This design was run with a modified .lib file in place of the original IHP SG13G2 PDK's. Gate delays, capacitances and power were changed (see the excerpt below), so these are not the results of the original IHP SG13G2. The PDK's .lef, .gds and wire RC files are unchanged.

File: src/rtl/counter_game_pkg.sv
// ============================================================================
//  counter_game_pkg
//  Shared types and constants for the four-bit counter game.
//  Revision: 1.0
// ============================================================================
`default_nettype none

package counter_game_pkg;

   localparam int                CNT_W     = 4;
   localparam logic [CNT_W-1:0]  CNT_MAX   = 4'd15;
   localparam logic [CNT_W-1:0]  TALLY_MAX = 4'd15;

   typedef enum logic [1:0] {
      UP1 = 2'b00,
      UP2 = 2'b01,
      DN1 = 2'b10,
      DN2 = 2'b11
   } ctrl_e;

   typedef enum logic [1:0] {
      NONE       = 2'b00,
      LOSER_WON  = 2'b01,
      WINNER_WON = 2'b10
   } who_e;

endpackage

`default_nettype wire

File: src/rtl/counter_game_tally_ctr.sv
// ============================================================================
//  tally_ctr
//  Four-bit tally with clear, increment enable and a flag for the increment
//  that lands exactly on the maximum. Holds at the maximum.
//  Revision: 1.0
// ============================================================================
`default_nettype none

module tally_ctr
   import counter_game_pkg::*;
(
   input  logic clk,
   input  logic rst,
   input  logic i_clr,
   input  logic i_inc,
   output logic o_reached_max
);

   localparam logic [CNT_W-1:0] c_pre_max = TALLY_MAX - CNT_W'(1);

   logic [CNT_W-1:0] r_count;

   always_ff @(posedge clk) begin
      if (rst || i_clr) begin
         r_count <= '0;
      end else if (i_inc && (r_count != TALLY_MAX)) begin
         r_count <= r_count + CNT_W'(1);
      end
   end

   // Asserted on the cycle whose increment makes the tally reach the maximum.
   assign o_reached_max = i_inc && !(rst || i_clr) && (r_count == c_pre_max);

endmodule

`default_nettype wire

File: src/rtl/counter_game.sv
// ============================================================================
//  counter_game
//  Four-bit up/down counter game with win/loss tallies and auto-restart.
//  Revision: 1.0
// ============================================================================
`default_nettype none

module counter_game
   import counter_game_pkg::*;
(
   input  logic             clock,
   input  logic [1:0]       control,
   input  logic [CNT_W-1:0] initial_value,
   input  logic             INIT,
   output logic [CNT_W-1:0] counter,
   output logic             WINNER,
   output logic             LOSER,
   output logic             GAMEOVER,
   output logic [1:0]       WHO
);

   logic [CNT_W-1:0] r_count;
   logic             r_winner;
   logic             r_loser;
   logic             r_gameover;
   who_e             r_who;

   logic [CNT_W-1:0] w_next;
   logic             w_clr;
   logic             w_hit_max;
   logic             w_hit_zero;
   logic             w_wins_max;
   logic             w_losses_max;

   always_comb begin
      w_next = r_count;
      case (ctrl_e'(control))
         UP1: w_next = r_count + CNT_W'(1);
         UP2: w_next = r_count + CNT_W'(2);
         DN1: w_next = r_count - CNT_W'(1);
         DN2: w_next = r_count - CNT_W'(2);
         default: w_next = r_count;
      endcase
   end

   // Tallies are cleared on the restart edge that follows a game over.
   assign w_clr      = r_gameover;
   assign w_hit_max  = (w_next == CNT_MAX);
   assign w_hit_zero = (w_next == '0);

   tally_ctr u_wins (
      .clk           (clock),
      .rst           (INIT),
      .i_clr         (w_clr),
      .i_inc         (w_hit_max),
      .o_reached_max (w_wins_max)
   );

   tally_ctr u_losses (
      .clk           (clock),
      .rst           (INIT),
      .i_clr         (w_clr),
      .i_inc         (w_hit_zero),
      .o_reached_max (w_losses_max)
   );

   always_ff @(posedge clock) begin
      if (INIT) begin
         r_count    <= initial_value;
         r_winner   <= 1'b0;
         r_loser    <= 1'b0;
         r_gameover <= 1'b0;
         r_who      <= NONE;
      end else if (r_gameover) begin
         r_count    <= initial_value;
         r_winner   <= 1'b0;
         r_loser    <= 1'b0;
         r_gameover <= 1'b0;
      end else begin
         r_count    <= w_next;
         r_winner   <= w_hit_max;
         r_loser    <= w_hit_zero;
         if (w_wins_max) begin
            r_gameover <= 1'b1;
            r_who      <= WINNER_WON;
         end else if (w_losses_max) begin
            r_gameover <= 1'b1;
            r_who      <= LOSER_WON;
         end
      end
   end

   assign counter  = r_count;
   assign WINNER   = r_winner;
   assign LOSER    = r_loser;
   assign GAMEOVER = r_gameover;
   assign WHO      = r_who;

endmodule

`default_nettype wire

File: config.mk
export PLATFORM = ihp-sg13g2
export DESIGN_NAME = counter_game
export DESIGN_NICKNAME = d
export VERILOG_FILES = /design/src/rtl/counter_game_pkg.sv /design/src/rtl/counter_game_tally_ctr.sv /design/src/rtl/counter_game.sv
export SDC_FILE = /design/constraint.sdc
export NUM_CORES = 1
export LEC_CHECK = 0
export BUFFER_PORTS_ARGS = -buffer_cell sg13g2_buf_2
export CORE_AREA = 18 18 81 84
export CTS_CLUSTER_DIAMETER = 60
export DETAILED_ROUTE_END_ITERATION = 10
export DIE_AREA = 0 0 99 102
export GPL_TIMING_DRIVEN = 0
export LIB_FILES = /design/modified/sg13g2_stdcell_typ_1p20V_25C.lib
export PLACE_DENSITY = 0.7
export SYNTH_ARGS = -nofsm -noshare
export SYNTH_HDL_FRONTEND = slang
export SYNTH_HIERARCHICAL = 1
export SYNTH_SLANG_ARGS = --single-unit
File: constraint.sdc
create_clock -name clock -period 1.15 [get_ports clock]
set_input_delay 0.23 -clock clock [delete_from_list [all_inputs] [get_ports clock]]
set_output_delay 0.23 -clock clock [all_outputs]
set_load 0.01 [all_outputs]
File: ihp-sg13g2_excerpts/config.mk
# Excerpt of ihp-sg13g2/config.mk
# The design's config.mk overrides what is set with ?=.
export DONT_USE_CELLS += \
sg13g2_lgcp_1 \
sg13g2_sighold \
sg13g2_slgcp_1 \
sg13g2_dfrbp_2
export IO_PLACER_V ?= Metal2
export IO_PLACER_H ?= Metal3
export MIN_ROUTING_LAYER    ?= Metal2
export MAX_ROUTING_LAYER    ?= Metal5
File: ihp-sg13g2_excerpts/tech.lef
# Excerpt of ihp-sg13g2/lef/sg13g2_tech.lef
LAYER Metal1
  TYPE ROUTING ;
  DIRECTION HORIZONTAL ;
  PITCH 0.42 ;
  WIDTH 0.16 ;
END Metal1
LAYER Metal2
  TYPE ROUTING ;
  DIRECTION VERTICAL ;
  PITCH 0.48 ;
  WIDTH 0.20 ;
END Metal2
LAYER Metal3
  TYPE ROUTING ;
  DIRECTION HORIZONTAL ;
  PITCH 0.42 ;
  WIDTH 0.20 ;
END Metal3
LAYER Metal4
  TYPE ROUTING ;
  DIRECTION VERTICAL ;
  PITCH 0.48 ;
  WIDTH 0.20 ;
END Metal4
LAYER Metal5
  TYPE ROUTING ;
  DIRECTION HORIZONTAL ;
  PITCH 0.42 ;
  WIDTH 0.20 ;
END Metal5
# Excerpt of ihp-sg13g2/lef/sg13g2_stdcell.lef
SITE CoreSite
  CLASS CORE ;
  SIZE 0.48 BY 3.78 ;
END CoreSite
File: ihp-sg13g2_excerpts/setRC.tcl
# Excerpt of ihp-sg13g2/setRC.tcl
# kohm/um and pF/um, for estimates until the routed wires are extracted.
set_layer_rc -layer Metal2 -resistance 2.53519E-03 -capacitance 1.69121E-04
set_layer_rc -layer Metal3 -resistance 1.54329E-03 -capacitance 1.82832E-04
set_layer_rc -layer Metal4 -resistance 6.31424E-04 -capacitance 1.66454E-04
set_layer_rc -layer Metal5 -resistance 6.84051E-04 -capacitance 8.57431E-05
set_wire_rc -signal -resistance 2.07259E-03 -capacitance 1.73072E-04
set_wire_rc -clock -resistance 2.48603E-03 -capacitance 1.44812E-04
File: ihp-sg13g2_excerpts/modified/cells.lib
/* Modified .lib (not the original IHP SG13G2 values) */
/* An excerpt, not the whole library; the values are the modified ones that the flow read. Cells:
   for some kinds of gate, the type with the most total area after synthesis of run 1. It also
   covers part of the worst setup path after synthesis of run 1. Delay tables are given for some
   arcs of that path, cut to the rows and columns near its slews and loads. Where several tables fit
   an arc's edges, the slowest sets its delay; tables that set no delay on this path are left out.
   The other tables are samples, cut to their first index points. Everything else is left out. */
/* /design/modified/sg13g2_stdcell_typ_1p20V_25C.lib (modified) */
library (sg13g2_stdcell_typ_1p20V_25C) {
  delay_model : table_lookup;
  capacitive_load_unit (1,pf);
  leakage_power_unit : "1pW";
  time_unit : "1ns";
  voltage_unit : "1V";
  input_threshold_pct_fall : 50;
  input_threshold_pct_rise : 50;
  nom_voltage : 1.2;
  output_threshold_pct_fall : 50;
  output_threshold_pct_rise : 50;
  slew_lower_threshold_pct_fall : 20;
  slew_lower_threshold_pct_rise : 20;
  slew_upper_threshold_pct_fall : 80;
  slew_upper_threshold_pct_rise : 80;
  power_lut_template (POWER_7x7ds1) {
    variable_1 : input_transition_time;
    variable_2 : total_output_net_capacitance;
  }
  lu_table_template (TIMING_DELAY_7x7ds1) {
    variable_1 : input_net_transition;
    variable_2 : total_output_net_capacitance;
  }
  power_lut_template (passive_POWER_7x1ds1) {
    variable_1 : input_transition_time;
  }
  cell (sg13g2_a21oi_1) {
    area : 9.072;
    cell_leakage_power : 149.965;
    pin (Y) {
      direction : "output";
      function : "!((A1*A2)+B1)";
      timing () {
        related_pin : "B1";
        timing_sense : negative_unate;
        timing_type : combinational;
        when : "(A1 * !A2)";
        cell_fall (TIMING_DELAY_7x7ds1) {
          index_1 ("0.0186, 0.0966");
          index_2 ("0.001, 0.0234");
          values ( \
            "0.0126888, 0.0423813", \
            "0.0251076, 0.0686981" \
          );
        }
      }
    }
    pin (A1) {
      direction : "input";
      capacitance : 0.00340573;
    }
    pin (A2) {
      direction : "input";
      capacitance : 0.00344592;
    }
    pin (B1) {
      direction : "input";
      capacitance : 0.00325247;
    }
  }
  cell (sg13g2_and4_1) {
    area : 14.5152;
    cell_leakage_power : 127.604;
    pin (X) {
      direction : "output";
      function : "(A*B*C*D)";
      timing () {
        related_pin : "A";
        timing_sense : positive_unate;
        timing_type : combinational;
        cell_rise (TIMING_DELAY_7x7ds1) {
          index_1 ("0.0186, 0.0966, 0.174");
          index_2 ("0.001, 0.0234, 0.039");
          values ( \
            "0.0762346, 0.131755, 0.162286", \
            "0.0963862, 0.152367, 0.182843", \
            "0.112845, 0.16944, 0.200119" \
          );
        }
      }
    }
    pin (A) {
      direction : "input";
      capacitance : 0.003057;
    }
    pin (B) {
      direction : "input";
      capacitance : 0.00321957;
    }
    pin (C) {
      direction : "input";
      capacitance : 0.00321364;
    }
    pin (D) {
      direction : "input";
      capacitance : 0.0032239;
    }
  }
  cell (sg13g2_buf_16) {
    area : 45.36;
    cell_leakage_power : 928.211;
    pin (X) {
      direction : "output";
      function : "A";
      timing () {
        related_pin : "A";
        timing_sense : positive_unate;
        timing_type : combinational;
        cell_rise (TIMING_DELAY_7x7ds1) {
          index_1 ("0.0186, 0.0966");
          index_2 ("0.001, 0.3744");
          values ( \
            "0.0363802, 0.0844623", \
            "0.0608465, 0.109704" \
          );
        }
      }
    }
    pin (A) {
      direction : "input";
      capacitance : 0.0175614;
    }
  }
  cell (sg13g2_dfrbpq_1) {
    area : 48.9888;
    cell_leakage_power : 566.673;
    pin (Q) {
      direction : "output";
      function : "IQ";
      timing () {
        related_pin : "CLK";
        timing_sense : non_unate;
        timing_type : rising_edge;
        cell_rise (TIMING_DELAY_7x7ds1) {
          index_1 ("0.0186, 0.0966, 0.174");
          index_2 ("0.001, 0.0234, 0.039");
          values ( \
            "0.112545, 0.15952, 0.190708", \
            "0.139596, 0.186985, 0.218256", \
            "0.158077, 0.20538, 0.236643" \
          );
        }
      }
    }
    pin (CLK) {
      direction : "input";
      capacitance : 0.00296356;
      internal_power () {
        rise_power (passive_POWER_7x1ds1) {
          index_1 ("0.0186, 0.0966");
          values ( \
            "0.020547, 0.0198285" \
          );
        }
      }
    }
    pin (D) {
      direction : "input";
      capacitance : 0.00151899;
    }
    pin (RESET_B) {
      direction : "input";
      capacitance : 0.00544273;
    }
    ff (IQ,IQN) {
      clear : "RESET_B'";
      clocked_on : "CLK";
      next_state : "D";
    }
  }
  cell (sg13g2_inv_1) {
    area : 5.4432;
    cell_leakage_power : 66.1534;
    pin (Y) {
      direction : "output";
      function : "!(A)";
      timing () {
        related_pin : "A";
        timing_sense : negative_unate;
        timing_type : combinational;
        cell_fall (TIMING_DELAY_7x7ds1) {
          index_1 ("0.0186, 0.0966");
          index_2 ("0.001, 0.0234, 0.039");
          values ( \
            "0.0129245, 0.0468963, 0.0692952", \
            "0.0257947, 0.0766025, 0.101063" \
          );
        }
      }
    }
    pin (A) {
      direction : "input";
      capacitance : 0.00249468;
    }
  }
  cell (sg13g2_mux2_1) {
    area : 18.144;
    cell_leakage_power : 335.021;
    pin (X) {
      direction : "output";
      function : "(!S*A0)+(S*A1)";
      timing () {
        related_pin : "A0";
        timing_sense : positive_unate;
        timing_type : combinational;
        cell_rise (TIMING_DELAY_7x7ds1) {
          index_1 ("0.0186, 0.0966");
          index_2 ("0.001, 0.0234");
          values ( \
            "0.0521009, 0.0986729", \
            "0.0755211, 0.122313" \
          );
        }
      }
    }
    pin (A0) {
      direction : "input";
      capacitance : 0.00278055;
    }
    pin (A1) {
      direction : "input";
      capacitance : 0.00288461;
    }
    pin (S) {
      direction : "input";
      capacitance : 0.00505031;
    }
  }
  cell (sg13g2_nand2_2) {
    area : 10.8864;
    pin (Y) {
      direction : "output";
      function : "!(A*B)";
      timing () {
        related_pin : "B";
        timing_sense : negative_unate;
        timing_type : combinational;
        cell_fall (TIMING_DELAY_7x7ds1) {
          index_1 ("0.0186, 0.0966");
          index_2 ("0.001, 0.0468");
          values ( \
            "0.0207947, 0.0825747", \
            "0.0355604, 0.105495" \
          );
        }
      }
    }
    pin (A) {
      direction : "input";
      capacitance : 0.00693361;
    }
    pin (B) {
      direction : "input";
      capacitance : 0.00708428;
    }
  }
  cell (sg13g2_nand3_1) {
    area : 9.072;
    cell_leakage_power : 69.7478;
    pin (Y) {
      direction : "output";
      function : "!(A*B*C)";
      internal_power () {
        related_pin : "C";
        rise_power (POWER_7x7ds1) {
          index_1 ("0.0186, 0.0966, 0.174");
          index_2 ("0.001, 0.0234, 0.039");
          values ( \
            "0.00246807, 0.00248058, 0.00243901", \
            "0.00224527, 0.00236861, 0.00236253", \
            "0.00230812, 0.00230942, 0.00234278" \
          );
        }
      }
    }
    pin (A) {
      direction : "input";
      capacitance : 0.00357091;
    }
    pin (B) {
      direction : "input";
      capacitance : 0.00373177;
    }
    pin (C) {
      direction : "input";
      capacitance : 0.00369417;
    }
  }
  cell (sg13g2_nor2_1) {
    area : 7.2576;
    pin (Y) {
      direction : "output";
      function : "!(A+B)";
      timing () {
        related_pin : "B";
        timing_sense : negative_unate;
        timing_type : combinational;
        cell_rise (TIMING_DELAY_7x7ds1) {
          index_1 ("0.0186, 0.0966");
          index_2 ("0.001, 0.0234, 0.039");
          values ( \
            "0.0276461, 0.13095, 0.201222", \
            "0.0454883, 0.158487, 0.228837" \
          );
        }
      }
    }
    pin (A) {
      direction : "input";
      capacitance : 0.00310149;
    }
    pin (B) {
      direction : "input";
      capacitance : 0.00297744;
    }
  }
  cell (sg13g2_nor3_2) {
    area : 16.3296;
    cell_leakage_power : 148.568;
    pin (Y) {
      direction : "output";
      function : "!(A+B+C)";
      internal_power () {
        related_pin : "C";
        rise_power (POWER_7x7ds1) {
          index_1 ("0.0186, 0.0966");
          index_2 ("0.001, 0.0468, 0.078");
          values ( \
            "0.0070067, 0.00794508, 0.00791779", \
            "0.00679253, 0.00740156, 0.00745482" \
          );
        }
      }
    }
    pin (A) {
      direction : "input";
      capacitance : 0.00587488;
    }
    pin (B) {
      direction : "input";
      capacitance : 0.00586684;
    }
    pin (C) {
      direction : "input";
      capacitance : 0.00568329;
    }
  }
  cell (sg13g2_o21ai_1) {
    area : 9.072;
    cell_leakage_power : 145.636;
    pin (Y) {
      direction : "output";
      function : "!((A1+A2)*B1)";
      timing () {
        related_pin : "A1";
        timing_sense : negative_unate;
        timing_type : combinational;
        cell_rise (TIMING_DELAY_7x7ds1) {
          index_1 ("0.0186, 0.0966");
          index_2 ("0.001, 0.0234");
          values ( \
            "0.0494627, 0.165484", \
            "0.0705577, 0.189464" \
          );
        }
      }
    }
    pin (A1) {
      direction : "input";
      capacitance : 0.00407958;
    }
    pin (A2) {
      direction : "input";
      capacitance : 0.00404213;
    }
    pin (B1) {
      direction : "input";
      capacitance : 0.00388365;
    }
  }
  cell (sg13g2_or2_2) {
    area : 10.8864;
    cell_leakage_power : 141.22;
    pin (X) {
      direction : "output";
      function : "(A+B)";
      timing () {
        related_pin : "A";
        timing_sense : positive_unate;
        timing_type : combinational;
        cell_rise (TIMING_DELAY_7x7ds1) {
          index_1 ("0.0186, 0.0966");
          index_2 ("0.001, 0.0468, 0.078");
          values ( \
            "0.0372833, 0.0773847, 0.101831", \
            "0.0605483, 0.10108, 0.125517" \
          );
        }
      }
    }
    pin (A) {
      direction : "input";
      capacitance : 0.00272626;
    }
    pin (B) {
      direction : "input";
      capacitance : 0.00253483;
    }
  }
  cell (sg13g2_tiehi) {
    area : 7.2576;
    cell_leakage_power : 41.8076;
    pin (L_HI) {
      direction : "output";
      function : "1";
    }
  }
  cell (sg13g2_xor2_1) {
    area : 14.5152;
    cell_leakage_power : 225.477;
    pin (X) {
      direction : "output";
      function : "(A^B)";
      timing () {
        related_pin : "A";
        timing_sense : non_unate;
        timing_type : combinational;
        cell_rise (TIMING_DELAY_7x7ds1) {
          index_1 ("0.0186, 0.0966, 0.174");
          index_2 ("0.001, 0.0234");
          values ( \
            "0.0352357, 0.1144", \
            "0.0524038, 0.13426", \
            "0.06291, 0.150978" \
          );
        }
      }
    }
    pin (A) {
      direction : "input";
      capacitance : 0.00626234;
    }
    pin (B) {
      direction : "input";
      capacitance : 0.00559781;
    }
  }
}
(results with the modified .lib)
* After elaboration in Yosys (flattened, before gate mapping)
Cells that the tools add are included.
Operators by class: add/subtract/negate cells 6, reductions and logical operators 13, bitwise logic cells 1, eq/ne operators 8, muxes and demuxes 7
Operator list (count):
- one-hot mux 4 bit (4 select lines) | 1
- adder 4 x 1 -> 4 bit (second input constant) | 3
- == test 4 bit (second input constant) | 3
- two-way mux 4 bit | 2
- != test 4 bit (second input constant) | 2
- logical AND 1 bit | 6
- adder 4 x 2 -> 4 bit (second input constant) | 1
- == test 2 bit (second input constant) | 2
- logical NOT 4 bit | 1
- two-way mux 2 bit | 2
- subtractor 4 x 1 -> 4 bit (second input constant) | 1
- subtractor 4 x 2 -> 4 bit (second input constant) | 1
- == test 2 x 1 -> 1 bit (second input constant) | 1
- logical NOT 2 bit | 1
- two-way mux 1 bit | 2
- AND reduction 2 bit | 1
- nonzero test 2 bit | 1
- OR reduction 2 bit | 1
- logical NOT 1 bit | 1
- logical OR 1 bit | 1
- inverter 1 bit | 1
Word-level totals: logic and storage cells 42, flip-flop bits (word level) 17, output and inout bits 9, input port bits 8

* Logic depth before layout (Yosys ltp)
Gate-level depths: netlist of run 1.
depth in word-level cells 7, depth in mapped cells 10, depth with buffers taken out 9

* Modules after synthesis
The synthesis of run 1 kept the hierarchy.
Modules (own cells, without submodules):
- counter_game | cells an instance 65, area an instance 1048.7 um^2, times used 1
- tally_ctr | cells an instance 23, area an instance 406.4 um^2, times used 2

* Worst setup path after synthesis of run 1
Ideal clock, no wire load.
kind input -> register, start in control[1], end reg r_who[1], in the netlist WHO[1], data arrival time 0.820 ns, slack 0.245 ns, stages 10, cells stage by stage buf_16 inv_1 nor3_2 nand3b_1 nand2_1 nand2_2 nor4_2 nor2b_1 a21oi_1 nor2_1
On the way: longest elaborated chain between the ends 7, elaborated cells between the ends (all ways) 14
Ends and longest elaborated chain:
- start: declaration | line counter_game.sv:12 | input logic [1:0] control,
- == test 2 bit, or another cell as far along | line counter_game.sv:37 | case (ctrl_e'(control))
- one-hot mux 4 bit (4 select lines) * | line counter_game.sv:37
- == test 4 bit * | line counter_game.sv:48 | assign w_hit_max = (w_next == CNT_MAX);
- net w_hit_max | line counter_game.sv:30 | logic w_hit_max;
- logical AND 1 bit * (2 in a row) | line counter_game_tally_ctr.sv:32 | assign o_reached_max = i_inc && !(rst || i_clr) && (r_count == c_pre_max);
- net w_wins_max | line counter_game.sv:32 | logic w_wins_max;
- nonzero test 2 bit (no line)
- AND reduction 2 bit (no line)
- end signal: assignment | line counter_game.sv:73 | r_who <= NONE;
- end signal: assignment | line counter_game.sv:85 | r_who <= WINNER_WON;
- end signal: assignment | line counter_game.sv:88 | r_who <= LOSER_WON;
- end: declaration | line counter_game.sv:26 | who_e r_who;
The timed path passes the listed nets; every way through them passes the cells marked *. A chain may end at the register's enable or synchronous reset.

* Worst setup path after layout of run 1
start reg r_count[1], in the netlist counter[1], end reg r_who[1], in the netlist WHO[1]
On the way: longest elaborated chain between the ends 7, elaborated cells between the ends (all ways) 14
Ends and longest elaborated chain:
- start: declaration | line counter_game.sv:22 | logic [CNT_W-1:0] r_count;
- start signal: assignment | line counter_game.sv:69 | r_count <= initial_value;
- start signal: assignment | line counter_game.sv:75 | r_count <= initial_value;
- start signal: assignment | line counter_game.sv:80 | r_count <= w_next;
- subtractor 4 x 2 -> 4 bit, or another cell as far along | line counter_game.sv:41 | DN2: w_next = r_count - CNT_W'(2);
- one-hot mux 4 bit (4 select lines) * | line counter_game.sv:37
- == test 4 bit * | line counter_game.sv:48
- net w_hit_max | line counter_game.sv:30
- logical AND 1 bit * (2 in a row) | line counter_game_tally_ctr.sv:32
- net w_wins_max | line counter_game.sv:32
- nonzero test 2 bit (no line)
- AND reduction 2 bit (no line)
Marked as above.

* The excerpt's cells in the synthesized netlist of run 1
Cells by type:
- dfrbpq_1 | count 17, area 832.8 um^2
- nor3_2 | count 5, area 81.6 um^2
- nand3_1 | count 7, area 63.5 um^2
- nor2_1 | count 8, area 58.1 um^2
- a21oi_1 | count 6, area 54.4 um^2
- buf_16 | count 1, area 45.4 um^2
- nand2_2 | count 4, area 43.5 um^2
- xor2_1 | count 3, area 43.5 um^2
- mux2_1 | count 2, area 36.3 um^2
- and4_1 | count 2, area 29.0 um^2
- inv_1 | count 5, area 27.2 um^2
- o21ai_1 | count 3, area 27.2 um^2
- or2_2 | count 2, area 21.8 um^2
- tiehi | count 3, area 21.8 um^2
- other types (19) | count 43, area 475.3 um^2
- total | count 111, area 1861.5 um^2

* Cell delays on the worst setup path before layout of run 1
Ideal clock, no wire load.
Start of the path: kind input -> register, input arrival 0.2300 ns
Arcs:
- buf_16 | arc A -> X, transitions rise -> rise, slew at the input 0.0000 ns, load 0.0337 pF, arc delay 0.0347 ns
- inv_1 | arc A -> Y, transitions rise -> fall, slew at the input 0.0140 ns, load 0.0095 pF, arc delay 0.0246 ns
- nor3_2 | arc A -> Y, transitions fall -> rise, slew at the input 0.0221 ns, load 0.0069 pF, arc delay 0.0760 ns
- nand3b_1 | arc C -> Y, transitions rise -> fall, slew at the input 0.0692 ns, load 0.0069 pF, arc delay 0.0704 ns
- nand2_1 | arc B -> Y, transitions fall -> rise, slew at the input 0.0548 ns, load 0.0282 pF, arc delay 0.0768 ns
- nand2_2 | arc B -> Y, transitions rise -> fall, slew at the input 0.0803 ns, load 0.0087 pF, arc delay 0.0440 ns
- nor4_2 | arc B -> Y, transitions fall -> rise, slew at the input 0.0300 ns, load 0.0054 pF, arc delay 0.1066 ns
- nor2b_1 | arc B_N -> Y, transitions rise -> rise, slew at the input 0.0848 ns, load 0.0064 pF, arc delay 0.1030 ns
- a21oi_1 | arc B1 -> Y, transitions rise -> fall, slew at the input 0.0621 ns, load 0.0029 pF, arc delay 0.0228 ns
- nor2_1 | arc B -> Y, transitions fall -> rise, slew at the input 0.0243 ns, load 0.0015 pF, arc delay 0.0313 ns
At the end point: data arrival time 0.8202 ns, required time 1.0654 ns, slack 0.2452 ns

(results with the modified .lib)
==> results of run 1 <==
-- stage by stage --
step	setup slack, ns	hold WS, ns	instances	total power, mW	cell area (um^2)
floorplan	0.2452	0.2016	125	1.774	1963
detailed placement	0.03086	0.2000	142	1.850	2114
global route	0.04284	0.2007	150	2.283	2186
CTS	0.1413	0.2065	150	2.234	2186
global placement	0.1434	0.1993	140	1.839	2099
finish	0.1601	0.2046	150	2.225	2186
-- report_power, final --
group | internal (mW) | switching (mW)
clock | 0.253 | 0.138
combinational | 0.137 | 0.0946
sequential | 1.57 | 0.0374
total | 1.95 | 0.270
-- state kept, by name, indices dropped and copies added, names as in the netlist --
name	cells
GAMEOVER	1
LOSER	1
WHO	2
WINNER	1
counter	4
u_losses/r_count	4
u_wins/r_count	4
-- final cells by class --
type                            instances  share of cell area
Multi-Input combinational cell         83              0.4125
Buffer                                  3             0.03568
Clock buffer                            8             0.03320
Sequential cell                        17              0.3809
Tie cell                               17             0.05643
Timing Repair Buffer                   17             0.06888
Inverter                                5             0.01245
-- worst paths after layout --
kind | startpoint | end | depth (start not counted)
worst min-delay path | WHO[1] | WHO[1] | 2
worst min register to register | WHO[1] | WHO[1] | 2
worst max-delay path | counter[1] | WHO[1] | 11
worst max register to register | counter[1] | WHO[1] | 11
-- layer usage --
metal   share of wire  vias to the layer above  track usage
Metal5              0                        -            0
Metal2           0.64                      340       0.1236
Metal4          0.013                        0            0
Metal3           0.34                       12      0.05648
Metal1              -                      461            -
-- critical path, stage by stage (launching register included) --
cell	delay, ns
dfrbpq_1	0.14
buf_8	0.05
buf_1	0.10
nand3_1	0.08
nor3_1	0.07
nor2_1	0.05
nand2_1	0.08
nand2_2	0.05
nor4_2	0.11
nor2b_1	0.11
a21oi_1	0.02
nor2_1	0.04
-- kinds of logic (layout without fill, tap and decap cells) --
group	count (synthesis)	count (layout)
DFF	17	17
muxes	2	2
and+or+nand+nor	64	64
AOI/OAI and AO/OA	13	13
buffers and inverters	8	33
xor gates and xnor gates	4	4
other	3	17
-- cells in the final DEF, fill, tap and decap left out, types with 3 or more instances in the layout --
cell type,netlist,final
o21ai_1,3,3
xor2_1,3,3
dfrbpq_1,17,17
tiehi,3,17
a21oi_1,6,6
nand3_1,7,7
nand2b_1,3,3
nor2_1,8,8
nand2_1,7,7
nor2b_1,4,4
nand4_1,4,4
buf_2,1,24
inv_1,5,5
nor3_1,5,5
nand2_2,4,4
nand3b_1,3,3
nor3_2,5,5
==> metrics.cfg, run 1 <==
[status]
status = complete, no violations

[floorplanning]
nWellTaps = 0
core-area_um2 = 4010
die_x_um = 99
die_y_um = 102
start_util = 0.4643
num_rows = 17
io_pins = 17
die-area_um2 = 10100

[setup_path]
critPathKind = flop to flop
ff2ff_setup_slack_ns = 0.16
start_kind = flop
worstPathRequired_ns = 1.18
end_kind = flop
critical_path_arrival_ns = 1.02
critPathMaxFanout = 8

[synthesis]
synthTopCellsByArea = dfrbpq_1, nor3_2, nand3_1
synthCells = 111
synth_top_area_frac = 0.4474
yosys.cell_types.count = 33
synth_top_flop_cell = dfrbpq_1
ys_ff_latch = 17
yosysSeqAreaShare = 0.4474
synth_xor_area_frac = 0.03119
yosysMostFrequentCell = dfrbpq_1
synth-simple-area-share = 0.3616
synth_compound_area_frac = 0.07211
post_synth.cell_area_avg_um2 = 16.77
netlist_top_cells_count = dfrbpq_1, nor2_1, nand2_1, nand3_1, a21oi_1
synth.largest_area_cell = dfrbpq_1
yosys_warnings = 5
synthMuxAreaShare = 0.01949
synth_comb_area_leader = simple AND/OR/NAND/NOR gates
synthesis.area_um2 = 1862

[pwr]
ir_drop_v = 0.006814
p_leak_nw = 91.91
cellPowerDensity_nw_per_um2 = 1017

[timing]
drv_fanout = 0
setup-tns-final_ns = 0
max_slew_margin = 0.9476
setup_viol_count_final = 0
final-hold-violation-count = 0
slew_viol_final = 0
rsz0062_at_grt = no
fin_crit_sh = 0.8608
finalCriticalPeriod_ns = 0.9899
fin_skew_ns = 0.006246
fmax_mhz = 1010
worstMarginPinSlew_ns = 0.1315

[clock_tree]
clkTransAtPathRegs_ns = 0.03
insertion_delay_ns = 0.12
clock_path_buffers = 2
cts.sinks = 17
cts_root_buf = buf_2
post-cts-setup-buffers = 0
cts_resized = 0
hold_buffers = 0
cts_inserted_buffers = 5
cts_tree = built
htree_levels = 2

[routing]
first_pass_iters = 4
drc = 0
wl_um = 2866
vias_per_cell = 5.420
vias = 813
postRouteAntennaNets = 0
routedWlPerCell_um = 19.11
metal4WireLength_um = 37
wl_metal2_um = 1844
wl_metal3_um = 983
drt_iter0_drc = 25

[finish]
multi_input_area_um2 = 901.8
fillers = 239
syn_to_final_growth_pct = 17.45
antennaDiodeCount = 0
fin_nets = 157
fin_util = 0.5452
regArea_um2 = 832.8
drive_gt1_frac = 0.2733

[grt]
grt_pass1_wl_um = 4687
grt_antenna_before_repair = 0
grt_pass1_vias = 790
grt_usage = 0.04328
grt-ovfl-total = 0
grt_max_degree = 9

[worst_hold_path]
min_path_type = flop to flop

[job]
drv_cap = 0

[placed_design]
gp_congestion = 0.4355
dp_hpwl_um = 2250
portBuffers = 15

Note: power is estimated with default switching activity, not from simulation.
==> inputs of run 2 (changes only) <==
Settings changed: BUFFER_PORTS_ARGS -buffer_cell sg13g2_buf_2 to not set, DONT_BUFFER_PORTS set to 1, PLACE_DENSITY 0.7 to not set.
(results with the modified .lib)
==> run 2 against run 1 <==
Against the previous run: via count fell by 1.7%; wire length rose by 0.66%; worst hold slack got worse by 0.051 ns; clock skew rose by 0.0021 ns; final area fell by 6.0%; largest cell class unchanged; critical path type unchanged; utilization fell by 3.3 points.
==> metrics.cfg, run 2 (synthesized netlist as in run 1, its figures left out) <==
[setup_path]
worstPathRequired_ns = 1.18
critPathKind = flop to flop
critical_path_arrival_ns = 1.03
start_kind = flop
critPathMaxFanout = 8
end_kind = flop
ff2ff_setup_slack_ns = 0.14

[finish]
drive_gt1_frac = 0.2074
fin_nets = 142
syn_to_final_growth_pct = 10.43
finalNonFillerCells = 135
mostFrequentLayoutCells = dfrbpq_1, tiehi, buf_2
fin_util = 0.5127
antennaDiodeCount = 0
fin_area_um2 = 2056

[grt]
grt_pass1_vias = 815
grt_max_degree = 9
grt_usage = 0.04610
grt-ovfl-total = 0
grt_pass1_wl_um = 4982
grt_antenna_before_repair = 0

[timing]
final-hold-violation-count = 0
finalCriticalPeriod_ns = 1.007
rsz0062_at_grt = no
fin_crit_sh = 0.8754
fin_skew_ns = 0.008380
max_slew_margin = 0.9403
setup_viol_count_final = 0
worst_slack_ns = 0.1432
worstMarginPinSlew_ns = 0.1497
fmax_mhz = 993.3
drv_fanout = 0
whs_ns = 0.1531
setup-tns-final_ns = 0
slew_viol_final = 0

[clock_tree]
htree_levels = 2
post-cts-setup-buffers = 0
clock_path_buffers = 2
cts_root_buf = buf_2
cts_tree = built
insertion_delay_ns = 0.12
hold_buffers = 0
clkTransAtPathRegs_ns = 0.04
cts_inserted_buffers = 5
cts.sinks = 17

[routing]
vias_per_cell = 5.919
wl_um = 2885
wl_metal3_um = 1100
wl_metal2_um = 1704
first_pass_iters = 4
dr.max_layer_used = Metal4
drc = 0
metal4WireLength_um = 80
postRouteAntennaNets = 0
drt_iter0_drc = 64
vias = 799
routedWlPerCell_um = 21.37

[floorplanning]
num_rows = 17
start_util = 0.4643
die_x_um = 99
die-area_um2 = 10100
die_y_um = 102
nWellTaps = 0
core-area_um2 = 4010
io_pins = 17

[worst_hold_path]
min_path_type = input port to flop

[placed_design]
dp_slack_ns = 0.05230
dp.cells = 127
post_dp_cell_area_um2 = 1978
gp_congestion = 0.4742
portBuffers = 0
dp_hpwl_um = 2236

[status]
status = complete, no violations

[job]
drv_cap = 0

[pwr]
cellPowerDensity_nw_per_um2 = 1068
p_leak_nw = 97.87
ir_drop_v = 0.006357
finalPower_mw = 2.195

run 2: final timing paths:
path,cells after the start,from,endpoint
worst max-delay path,10,counter[1],WHO[0]
worst min register to register,2,u_losses/r_count[3],u_losses/r_count[3]
worst min-delay path,1,INIT,WHO[1]
worst max register to register,10,counter[1],WHO[0]
run 2: worst max-delay path, cell delays in order (launching register included):
cell	delay (ns)
dfrbpq_1	0.17
buf_8	0.06
buf_2	0.07
nand3_1	0.07
nor3_1	0.08
a21o_1	0.11
nand2_2	0.05
nor4_2	0.13
nand2b_1	0.06
nor2b_1	0.06
nor3_1	0.06
run 2: layer usage:
metal / track usage / up-vias
Metal3: 0.06726 / 19
Metal1: - / 432
Metal2: 0.1218 / 348
Metal4: 0.0009403 / 0
Metal5: 0 / -
run 2: repair_timing:
item,4_1_cts,5_1_grt
gates resized for setup,0,2
setup endpoints to repair,0,1
hold endpoints to repair,0,0
run 2: cell type report:
cell class | count | area [um^2]
flip-flops and latches | 17 | 832.8
fillers | 237 | 1954
inverters | 5 | 27.22
clock buffers | 8 | 72.58
multi-input cells | 83 | 905.4
tie cells | 17 | 123.4
plain buffers | 3 | 78.02
repair buffers | 2 | 16.33
run 2: power breakdown:
group	internal [mW]	total [mW]	switching, mW
logic	0.106	0.185	0.0786
registers	1.56	1.61	0.0455
clock network	0.253	0.400	0.147
==> inputs of run 3 (changes only) <==
Settings changed: ABC_AREA set to 1.
(results with the modified .lib)
==> run 3 against run 2 <==
Against the previous run: via count grew 1.5%; worst setup slack gained 0.0078 ns; wire length fell by 4.4%; sequential power barely moved; non-clock buffer count down 5; sequential share of layout area is 0.054 points lower; largest cell class unchanged; critical path depth rose by 3; die area unchanged.
==> metrics.cfg, run 3 <==
[synthesis]
netlist_top_cells_count = nand2_1, inv_1, dfrbpq_1, a21oi_1, nand3_1
synth_top_flop_cell = dfrbpq_1
synthTopCellsByArea = dfrbpq_1, nand2_1, a21oi_1
synth.largest_area_cell = dfrbpq_1
ys_ff_latch = 17
synthesis.area_um2 = 1883
yosys_warnings = 5
synthCells = 134
yosys.cell_types.count = 23
post_synth.cell_area_avg_um2 = 14.05
yosysMostFrequentCell = nand2_1
synth_top_area_frac = 0.4422
yosysSeqAreaShare = 0.4422

[pwr]
p_leak_nw = 98.35
ir_drop_v = 0.004983
cellPowerDensity_nw_per_um2 = 1066

[clock_tree]
clock_path_buffers = 2
cts_resized = 0
htree_levels = 2
cts_tree = built
insertion_delay_ns = 0.12
cts.sinks = 17
cts_root_buf = buf_2
post-cts-setup-buffers = 0
clkTransAtPathRegs_ns = 0.04
cts_inserted_buffers = 5
hold_buffers = 0

[grt]
grt_usage = 0.04433
grt_pass1_vias = 790
grt_antenna_before_repair = 0
grt-ovfl-total = 0
grt_pass1_wl_um = 4766
grt_max_degree = 9

[status]
status = complete, no violations

[setup_path]
ff2ff_setup_slack_ns = 0.15
critPathKind = flop to flop
critPathMaxFanout = 5
critical_path_arrival_ns = 1.04
worstPathRequired_ns = 1.19
end_kind = flop
start_kind = flop

[finish]
mostFrequentLayoutCells = nand2_1, inv_1, tiehi
final_common_cell = nand2_1
drive_gt1_frac = 0.1795
fin_nets = 163
finalNonFillerCells = 156
fin_area_um2 = 2063
antennaDiodeCount = 0
syn_to_final_growth_pct = 9.537
fillers = 240

[timing]
finalCriticalPeriod_ns = 0.9990
max_slew_margin = 0.9453
setup_viol_count_final = 0
fin_crit_sh = 0.8687
setup-tns-final_ns = 0
rsz0062_at_grt = no
slew_viol_final = 0
fmax_mhz = 1001
worstMarginPinSlew_ns = 0.1371
final-hold-violation-count = 0
whs_ns = 0.1422
drv_fanout = 0
fin_skew_ns = 0.004220

[routing]
metal4WireLength_um = 65
wl_metal2_um = 1618
wl_metal3_um = 1073
routedWlPerCell_um = 17.67
vias_per_cell = 5.199
vias = 811
postRouteAntennaNets = 0
first_pass_iters = 4
drc = 0
wl_um = 2757
drt_iter0_drc = 71

[floorplanning]
nWellTaps = 0
io_pins = 17
num_rows = 17
die_x_um = 99
core-area_um2 = 4010
die_y_um = 102
die-area_um2 = 10100
start_util = 0.4697

[worst_hold_path]
min_path_type = input port to flop

[placed_design]
dp.cells = 148
dp_hpwl_um = 2230
portBuffers = 0
gp_congestion = 0.4839
post_dp_cell_area_um2 = 1985

[job]
drv_cap = 0

[run 3: cell count changes after synthesis, moves of 3 or more]
cell / previous run / this run
a21oi_1: 6 / 15
inv_1: 5 / 19
nand2_1: 7 / 23
nand3_1: 7 / 10
nand4_1: 4 / 0
nor2b_1: 4 / 0
nor3_1: 5 / 0
nor3_2: 5 / 0
or2_1: 2 / 5
xnor2_1: 1 / 5
[run 3: logic make-up (layout without fill, tap and decap cells)]
family	after synthesis	after routing	share of synthesized area
AO/OA/AOI/OAI	24	24	0.1252
AND/OR/NAND/NOR	61	61	0.2929
multiplexers	1	1	0.009634
buffers and inverters	22	30	0.07225
other	3	17	0.01156
flip-flops	17	17	0.4422
XOR/XNOR	6	6	0.04624
[run 3: final cells by class]
type,count,area [um^2],share of cell area
clock buffer,8,72.58,0.03518
inverter,22,136.1,0.06596
multi-input combinational,92,896.3,0.4345
sequential,17,834.6,0.4046
tie,17,123.4,0.05981
[run 3: worst paths after layout]
check / startpoint / end / depth (start not counted)
setup / recovery: counter[1] / WHO[0] / 13
hold / removal: INIT / WHO[0] / 1
setup reg to reg: counter[1] / WHO[0] / 13
hold reg to reg: u_wins/r_count[3] / u_wins/r_count[3] / 2
[run 3: routing by layer]
metal	track usage	part of all wire	vias up
Metal5	0	0	-
Metal4	0	0.024	0
Metal3	0.05723	0.39	11
Metal2	0.1274	0.59	339
Metal1	-	-	461
[run 3: report_power, final]
part | internal [mW] | switching, mW | total [mW]
clock network | 0.253 | 0.142 | 0.395
registers | 1.57 | 0.0379 | 1.60
logic | 0.0904 | 0.110 | 0.200
[run 3: metrics by stage]
| step | setup slack (ns) | total power, mW | utilization |
|---|---|---|---|
| after floorplan | 0.1302 | 1.784 | - |
| after global placement | 0.02154 | 1.811 | 0.4950 |
| after detailed placement | 0.002758 | 1.816 | 0.4950 |
| after CTS | 0.06402 | 2.207 | 0.5131 |
| after global routing | 0.003171 | 2.268 | 0.5145 |
| final | 0.1510 | 2.200 | 0.5145 |
[run 3: worst max-delay path, stage by stage (launching register included)]
cell and delay, ns:
dfrbpq_2 0.16, inv_1 0.05, nand2_2 0.05, a21oi_2 0.05
nand2_1 0.05, nand3_1 0.03, nand3_1 0.08, nand2_2 0.04
and2_1 0.10, nand2_1 0.05, nor4_2 0.12, o21ai_1 0.10
nand2_1 0.03, a21oi_1 0.03
